--- config.mk ---
export PLATFORM = ihp-sg13g2
export DESIGN_NAME = board_reset_request
export DESIGN_NICKNAME = d
export VERILOG_FILES = /design/src/rtl/board_reset_request.sv
export SDC_FILE = /design/constraint.sdc
export NUM_CORES = 1
export LEC_CHECK = 0
export ABC_AREA = 0
export ABC_CLOCK_PERIOD_IN_PS = 3100
export BUFFER_PORTS_ARGS = -buffer_cell sg13g2_buf_4
export CAP_MARGIN = 20
export CORE_MARGIN = 22
export CORE_UTILIZATION = 25
export CTS_CLUSTER_SIZE = 8
export DETAILED_ROUTE_END_ITERATION = 8
export GPL_TIMING_DRIVEN = 0
export HOLD_SLACK_MARGIN = 0.08
export PLACE_DENSITY = 0.46
export SETUP_SLACK_MARGIN = 0.3
export SLEW_MARGIN = 20
export SYNTH_ARGS = -nofsm -noshare
export SYNTH_HDL_FRONTEND = slang
export SYNTH_SLANG_ARGS = --single-unit
--- constraint.sdc ---
create_clock -name Clk -period 3.1 [get_ports Clk]
set_input_delay 0.465 -clock Clk [delete_from_list [all_inputs] [get_ports Clk]]
set_output_delay 0.465 -clock Clk [all_outputs]
set_load 0.02 [all_outputs]
--- src/rtl/board_reset_request.sv ---
// Conditions the raw board reset button into a debounced, long-hold reboot request
// for the warm-boot sequencer, plus a short-press pulse and a press indicator.
module board_reset_request #(
  parameter int unsigned DEBOUNCE_CYCLES = 50000,
  parameter int unsigned HOLD_CYCLES     = 50000000,
  parameter int unsigned LOCK_CYCLES     = 1000000
) (
  input  logic Clk,
  input  logic nReset,
  input  logic Button,
  output logic Reboot,
  output logic Short_press,
  output logic Pressed
);

  localparam int unsigned MAX_DH     = (DEBOUNCE_CYCLES > HOLD_CYCLES) ? DEBOUNCE_CYCLES : HOLD_CYCLES;
  localparam int unsigned MAX_CYCLES = (MAX_DH > LOCK_CYCLES) ? MAX_DH : LOCK_CYCLES;
  localparam int unsigned CNT_W      = (MAX_CYCLES > 1) ? int'($clog2(MAX_CYCLES)) : 1;

  localparam logic [CNT_W-1:0] DB_LAST   = CNT_W'(DEBOUNCE_CYCLES - 1);
  localparam logic [CNT_W-1:0] HOLD_LAST = CNT_W'(HOLD_CYCLES - 1);
  localparam logic [CNT_W-1:0] LOCK_LAST = CNT_W'(LOCK_CYCLES - 1);

  typedef enum logic [2:0] {
    ST_LOCK     = 3'd0,
    ST_IDLE     = 3'd1,
    ST_PRESS_DB = 3'd2,
    ST_HOLD     = 3'd3,
    ST_FIRE     = 3'd4,
    ST_REL_DB   = 3'd5
  } state_t;

  logic             sync1;
  logic             btn_s;
  state_t           state;
  state_t           state_nxt;
  logic [CNT_W-1:0] cnt;
  logic [CNT_W-1:0] cnt_nxt;
  logic             reboot_nxt;
  logic             short_nxt;
  logic             pressed_nxt;

  // Two-flop synchroniser for the asynchronous button level
  always_ff @(posedge Clk or negedge nReset) begin
    if (!nReset) begin
      sync1 <= 1'b0;
      btn_s <= 1'b0;
    end else begin
      sync1 <= Button;
      btn_s <= sync1;
    end
  end

  // State, shared counter and registered outputs
  always_ff @(posedge Clk or negedge nReset) begin
    if (!nReset) begin
      state       <= ST_LOCK;
      cnt         <= '0;
      Reboot      <= 1'b0;
      Short_press <= 1'b0;
      Pressed     <= 1'b0;
    end else begin
      state       <= state_nxt;
      cnt         <= cnt_nxt;
      Reboot      <= reboot_nxt;
      Short_press <= short_nxt;
      Pressed     <= pressed_nxt;
    end
  end

  // Next-state and counter; any transition clears the counter
  always_comb begin
    state_nxt = state;
    cnt_nxt   = cnt;
    short_nxt = 1'b0;

    case (state)
      ST_LOCK: begin
        if (btn_s) begin
          cnt_nxt = '0;
        end else if (cnt == LOCK_LAST) begin
          state_nxt = ST_IDLE;
          cnt_nxt   = '0;
        end else begin
          cnt_nxt = cnt + CNT_W'(1);
        end
      end

      ST_IDLE: begin
        if (btn_s) begin
          state_nxt = ST_PRESS_DB;
          cnt_nxt   = '0;
        end
      end

      ST_PRESS_DB: begin
        if (!btn_s) begin
          state_nxt = ST_IDLE;
          cnt_nxt   = '0;
        end else if (cnt == DB_LAST) begin
          state_nxt = ST_HOLD;
          cnt_nxt   = '0;
        end else begin
          cnt_nxt = cnt + CNT_W'(1);
        end
      end

      // A release on the final hold cycle still counts as a short press
      ST_HOLD: begin
        if (!btn_s) begin
          state_nxt = ST_IDLE;
          cnt_nxt   = '0;
          short_nxt = 1'b1;
        end else if (cnt == HOLD_LAST) begin
          state_nxt = ST_FIRE;
          cnt_nxt   = '0;
        end else begin
          cnt_nxt = cnt + CNT_W'(1);
        end
      end

      ST_FIRE: begin
        state_nxt = ST_REL_DB;
        cnt_nxt   = '0;
      end

      ST_REL_DB: begin
        if (btn_s) begin
          cnt_nxt = '0;
        end else if (cnt == DB_LAST) begin
          state_nxt = ST_IDLE;
          cnt_nxt   = '0;
        end else begin
          cnt_nxt = cnt + CNT_W'(1);
        end
      end

      default: begin
        state_nxt = ST_LOCK;
        cnt_nxt   = '0;
      end
    endcase
  end

  // Level/pulse outputs follow the state being entered
  always_comb begin
    reboot_nxt  = 1'b0;
    pressed_nxt = 1'b0;
    if (state_nxt == ST_FIRE) begin
      reboot_nxt = 1'b1;
    end
    if (state_nxt == ST_HOLD) begin
      pressed_nxt = 1'b1;
    end
  end

endmodule

== Word level (Yosys, flattened, before mapping) ==
Cells that the tools add are included.
Storage, ports and cells
  register bits: 34
  bits of input ports: 3
  output and inout bits: 3
Cells by class
  add/sub/neg operators: 1
  eq/ne operators: 11
  mux-type cells: 23
  reductions and logical operators: 1
Operator list (number)
  26-bit two-way mux: 8
  26-bit one-hot mux with 5 select lines: 1
  3-bit two-way mux: 9
  26-bit by 1-bit adder with 26-bit output (second input constant): 1
  26-bit by 16-bit == test with 1-bit output (second input constant): 1
  26-bit by 20-bit == test with 1-bit output (second input constant): 1
  26-bit == test (second input constant): 1
  3-bit one-hot mux with 6 select lines: 1
  3-bit by 2-bit == test with 1-bit output (second input constant): 3
  3-bit == test (second input constant): 3
  1-bit two-way mux: 4
  3-bit by 1-bit == test with 1-bit output (second input constant): 1
  3-bit logical NOT: 1
  2-bit inequality test (second input constant): 1

== Depth between registers and ports, before layout ==
Gate-level depths: netlist of run 1.
  depth after elaboration: 6
  depth in mapped cells: 9

== Worst setup path after synthesis of run 1 ==
No wires, ideal clock.
  kind: register to register
  start: register cnt[3]
  end: register cnt[23]
  setup time: 0.139 ns
  data arrival time: 1.066 ns
  data required time: 2.961 ns
  path slack: 1.896 ns
  stages on the path, launching flop included: 7
  buffers on the path: 0
  clock period less this slack: 1.204 ns
  path through: dfrbpq_1 -> nand4_1 -> nor4_2 -> nand2_1 -> nor3_1 -> mux2_1 -> a221oi_1
On the way
  cells in the longest elaborated chain, start to end: 4
  elaborated cells on any way between the ends: 12
  those cells by class: add/sub: 1; eq/ne: 3; mux: 8
Ends and longest elaborated chain
  start, declared: RTL line 37  | logic [CNT_W-1:0] cnt;
  start signal, assigned: RTL line 64  | cnt <= cnt_nxt;
  26-bit by 1-bit adder with 26-bit output (tied with other cells)
  26-bit two-way mux, on equally long branches (2 in a row)
  26-bit one-hot mux with 5 select lines (*): RTL line 77  | case (state)
Every way passes the cells marked *; elsewhere a longest branch is shown, timed or not.
A chain may end at the register's enable or synchronous reset.

== Worst setup path after layout of run 1 ==
  start: register cnt[6]
  end: register cnt[23]
The elaborated chain is that of the path after synthesis.

==> flow_metrics.tcl, run 1 <==
set metrics [dict create \
    overflow 0 \
    drtAntennaViolNets 0 \
    via_per_inst 6.22 \
    cts_resized 0 \
    p_seq_share_pct 71.2 \
    final_common_cell "nor2_1" \
    layout.nets 254 \
    tightest_slew_ns 0.557 \
    die_w_um 163 \
    grt_pass1_wl_um 10000 \
    final.setup.tns_ns 0 \
    rsz0062_at_grt "false" \
    synth_fp_nets 230 \
    clock_path_buffers 2 \
    first_pass_iters 4 \
    ios 6 \
    track_usage_pct 3.48 \
    synth-seq-area-share_pct 46.9 \
    hp-class "reg2reg" \
    drv_fanout 0 \
    place_congestion 0.465 \
    hold_viol 0 \
    cts_tree "built" \
    maxSlewViolCount 0 \
    cts-root-buf "buf_4" \
    synth_cells 227 \
    post-route-drc-count 0 \
    fp-row-count 31 \
    holdWs_ns 0.197 \
    synth_seq_cells 34 \
    period_minus_slack_ns 1.49 \
    cap_violations 0 \
    critPathArrivalTime_ns 1.59 \
    grt_pass1_vias 1621 \
    slew_headroom_pct 77.8 \
    wirelength_um 6210 \
    power_switching_w 0.000126 \
    p_sw_share_pct 14.9 \
    p_per_area_nw_per_um2 219 \
    route.metal3.wl_um 2890 \
    start_kind "register" \
    die_area_sq_um 26600 \
    outcome "complete, no violations" \
    antenna_cells 0 \
    vias 1586 \
    coreArea_sq_um 13900 \
    clock-sinks 34 \
    routedWlPerCell_um 24.4 \
    clockPowerShare_pct 26.3 \
    setup_viol 0 \
    ys_warn_count 1 \
    path_class "reg2reg" \
    clkTransAtPathRegs_ns 0.04 \
    htreeDepth 3 \
    max_freq_mhz 670 \
    ir_drop_uv 1940 \
    post-dp-hpwl_um 4800 \
    grt_max_degree 9 \
    skew_ns 0.00419 \
    critical_path_required_ns 3.19 \
    avgSynthCellArea_sq_um 15.6 \
    critPathMaxFanout 6 \
    yosysUniqueCellTypes 30 \
    tap_cells 0 \
    cts_inserted_buffers 9 \
    combPwrFrac_pct 2.5 \
    io_buffers 5 \
    syn_area_sq_um 3550 \
    internal-power_w 0.000715 \
    dr.first_iter.drc_count 100 \
    fp.dieH_um 163 \
    endpoint_kind "register" \
    antenna_found_initial 0 \
    min_period_over_period_pct 48.2 \
    hold_buffers 0 \
    postCtsSetupBuffers 0 \
    initial_core_util_pct 25.5 \
    clock_latency_ns 0.23 \
    final_cell_mix "42 x nor2_1, 34 x dfrbpq_1, 21 x nand2_1" \
    power_leakage_nw 640 \
    metal2Wirelength_um 3240 \
    syn2layout_area_growth_pct 8.28 \
    metal4WireLength_um 82 \
    drive_above_1_share_pct 9.41 \
]
[logic make-up after synthesis]
group,Yosys count,share of synthesized area (%)
muxes,1,0.511
and+or+nand+nor,125,31.6
AOI/OAI and AO/OA,28,8.12
buffers and inverters,15,3.01
xor gates and xnor gates,24,9.81
DFF,34,46.9
[power by group through the flow]
stage                     Clock (W)  Combinational, W  Sequential, W
after floorplan                   0         0.0000102       0.000606
after global placement            0         0.0000207       0.000606
after CTS                  0.000229         0.0000219       0.000599
after global routing       0.000248         0.0000240       0.000599
after detailed placement          0         0.0000218       0.000606
final                      0.000221         0.0000212       0.000599
[cell usage after synthesis]
cell type / count / area share [%]
a21o_1: 4 / 1.4
a21oi_1: 10 / 2.6
a221oi_1: 3 / 1.2
a22oi_1: 2 / 0.61
and2_1: 8 / 2.0
and3_1: 2 / 0.72
and4_1: 3 / 1.2
buf_1: 1 / 0.20
buf_2: 4 / 1.0
buf_4: 1 / 0.41
dfrbpq_1: 34 / 47
inv_1: 9 / 1.4
mux2_1: 1 / 0.51
nand2_1: 21 / 4.3
nand2b_1: 6 / 1.5
nand3_1: 7 / 1.8
nand4_1: 11 / 3.4
nor2_1: 42 / 8.6
nor2b_1: 2 / 0.51
nor2b_2: 1 / 0.36
nor3_1: 8 / 2.0
nor3_2: 2 / 0.92
nor4_1: 4 / 1.2
nor4_2: 2 / 1.2
o21ai_1: 9 / 2.3
or2_1: 4 / 1.0
or3_1: 1 / 0.36
or4_1: 1 / 0.41
xnor2_1: 9 / 3.7
xor2_1: 15 / 6.1
[area by class of cell]
class	instances	area, sq um
clock inverter	6	32.7
inverter	9	49.0
sequential	34	1670
multi-input combinational	178	1780
clock buffer	9	131
buffer	6	58.1
fill	965	10100
timing repair buffer	13	131
[path summary, 6_finish.rpt]
check | start | to | slack (ns) | depth (start not counted)
min | sync1 | btn_s | 0.20 | 0
max reg2reg | cnt[6] | cnt[23] | 1.61 | 6
max | cnt[6] | cnt[23] | 1.61 | 6
min reg2reg | sync1 | btn_s | 0.20 | 0
min in group asynchronous | nReset | cnt[24] | 0.60 | 2
max in group asynchronous | nReset | cnt[16] | 1.93 | 4
[worst max-delay path, cell delays in order, from the launching register on]
cell,delay (ns)
dfrbpq_1,0.25
nand4_1,0.18
nor4_2,0.27
nand2_1,0.14
nor3_1,0.23
mux2_1,0.21
a221oi_1,0.07
[registers in the layout, indices dropped and copies added (netlist names)]
register and flops:
Short_press 1, Pressed 1, Reboot 1, btn_s 1, state 3, sync1 1, cnt 26
[layer usage]
layer	part of all wire, %	track usage, %
Metal4	1.3	0
Metal2	52	8.02
Metal3	47	6.09
Metal5	0	0
[stage by stage]
stage	std cells	cell area [sq um]	utilization, %	total power (W)	worst slack, ns
after detailed placement	240	3680	26.4	0.000628	1.59
after global routing	255	3840	27.6	0.000870	1.46
final	255	3840	27.6	0.000842	1.61
after floorplan	227	3550	-	0.000616	1.90
after CTS	255	3840	27.6	0.000850	1.58
after global placement	232	3620	26.0	0.000627	1.58
No activity file was read; power rests on OpenSTA's default activity.
==> inputs of run 2 (changes only) <==
ABC_CLOCK_PERIOD_IN_PS = 1290   (was 3100)
PLACE_DENSITY = 0.47   (was 0.46)
clock period = 1.29 ns   (was 3.1 ns; I/O delays follow)
==> flow_metrics.tcl, run 2 (same netlist as run 1, synthesis figures left out) <==
set metrics [dict create \
    initial_core_util_pct 25.5 \
    tap_cells 0 \
    path_class "reg2reg" \
    metal2Wirelength_um 4110 \
    hold_viol 0 \
    maxSlewViolCount 0 \
    rrSetupSlack_ns -0.03 \
    routedWlPerCell_um 23.4 \
    antenna_found_initial 0 \
    io_buffers 5 \
    clkTransAtPathRegs_ns 0.04 \
    critPathMaxFanout 3 \
    post-route-drc-count 0 \
    power_leakage_nw 592 \
    drtAntennaViolNets 0 \
    final_common_cell "buf_1" \
    coreArea_sq_um 13900 \
    syn2layout_area_growth_pct 35.7 \
    route.metal3.wl_um 3420 \
    holdWs_ns 0.197 \
    drv_fanout 0 \
    postLayoutCoreUtil_pct 34.5 \
    r2r-start "cnt[9]" \
    post-dp-hpwl_um 4780 \
    period_minus_slack_ns 1.32 \
    layout.nets 330 \
    dr.first_iter.drc_count 116 \
    p_per_area_nw_per_um2 432 \
    endpoint_kind "register" \
    worst_slack_ns -0.0323 \
    overflow 0 \
    first_pass_iters 4 \
    grt.metal2_usage_pct 10.0 \
    clock_path_buffers 2 \
    hp-start "sync1" \
    outcome "finished, violations left" \
    min_path_cells 0 \
    clock_latency_ns 0.23 \
    rsz0062_at_grt "true" \
    fp-row-count 31 \
    cts_tree "built" \
    final_cell_mix "65 x buf_1, 24 x nor2_1, 20 x dfrbpq_2" \
    tightest_slew_ns 0.253 \
    grt_pass1_wl_um 12200 \
    r2r-end "cnt[11]" \
    htreeDepth 3 \
    start_kind "register" \
    grt_max_degree 9 \
    grt_pass1_vias 1958 \
    min_to "btn_s" \
    via_per_inst 5.71 \
    track_usage_pct 4.14 \
    ios 6 \
    vias 1897 \
    die_w_um 163 \
    antenna_cells 0 \
    min_period_over_period_pct 103 \
    hp-class "reg2reg" \
    die_area_sq_um 26600 \
    busiest_layer "Metal2" \
    clock-sinks 34 \
    wirelength_um 7750 \
    max_freq_mhz 756 \
    critical_path_required_ns 1.39 \
    metal4WireLength_um 223 \
    setup_viol 4 \
    cts-root-buf "buf_4" \
    grtUsagemetal4_pct 0.0347 \
    slew_headroom_pct 89.9 \
    top_regs "cnt (26), state (3)" \
    skew_ns 0.00574 \
    violations "setup timing" \
    ir_drop_uv 4660 \
    fp.dieH_um 163 \
    critPathArrivalTime_ns 1.43 \
    grt_use_metal3_pct 6.86 \
    place_congestion 0.459 \
    regMostFlops "cnt" \
    largest_register_ffs 26 \
    cap_violations 0 \
    cts_inserted_buffers 9 \
    rr_worst_depth 12 \
    drive_above_1_share_pct 32.2 \
]
==> run 2: critical path, stage by stage (launching register included) <==
cell and delay [ns]:
dfrbpq_2 0.20, nand4_1 0.15, buf_1 0.10, buf_1 0.08, buf_2 0.08, buf_2 0.07, buf_1 0.06, buf_1 0.06
buf_1 0.07, nor2_2 0.06, nand3_1 0.10, xor2_1 0.11, nor2_1 0.06
==> run 2: where the power goes <==
| part | total [W] | switching, W | internal (W) |
|---|---|---|---|
| registers | 0.00144 | 0.00000607 | 0.00144 |
| clock network | 0.000558 | 0.000279 | 0.000278 |
| logic | 0.0000822 | 0.0000454 | 0.0000368 |
| total | 0.00208 | 0.000330 | 0.00175 |
==> run 2: final cells by class <==
type	instances	area, sq um
Buffer	6	111
Clock buffer	10	138
Clock inverter	6	32.7
Fill cell	922	9130
Inverter	9	50.8
Multi-Input combinational cell	178	1970
Sequential cell	34	1700
Timing Repair Buffer	89	818
==> run 2: what timing repair did <==
item                                   CTS  global route
pin swaps                               40            20
setup endpoints to repair               39            39
endpoints found under the hold margin    1             0
gates resized for setup                 55            12
hold buffers                             1             0
setup buffers                           64            11
==> run 2: through the flow <==
stage          setup TNS, ns  std cells  worst slack [ns]  total power (W)  cell area [sq um]
6_report             -0.0899        332           -0.0323          0.00208               4820
5_1_grt                -1.07        332            -0.136          0.00215               4820
4_1_cts              -0.0230        321           -0.0201          0.00209               4700
3_5_place_dp           -1.68        240            -0.145          0.00152               3790
3_3_place_gp           -1.38        232            -0.171          0.00151               3730
2_1_floorplan              0        227             0.146          0.00149               3660
==> run 2: per-layer routing <==
layer | up-vias | share of wire (%)
Metal5 | - | 0
Metal4 | 0 | 2.9
Metal3 | 47 | 44
Metal2 | 843 | 53
Metal1 | 1007 | -
==> run 2: worst max-delay path by stage <==
stage | startpoint | end | cells after the start
2_1_floorplan | cnt[6] | cnt[24] | 6
3_3_place_gp | cnt[4] | cnt[23] | 6
3_5_place_dp | cnt[4] | cnt[23] | 6
4_1_cts | cnt[21] | cnt[18] | 6
5_1_grt | cnt[9] | cnt[23] | 8
6_report | cnt[9] | cnt[11] | 12
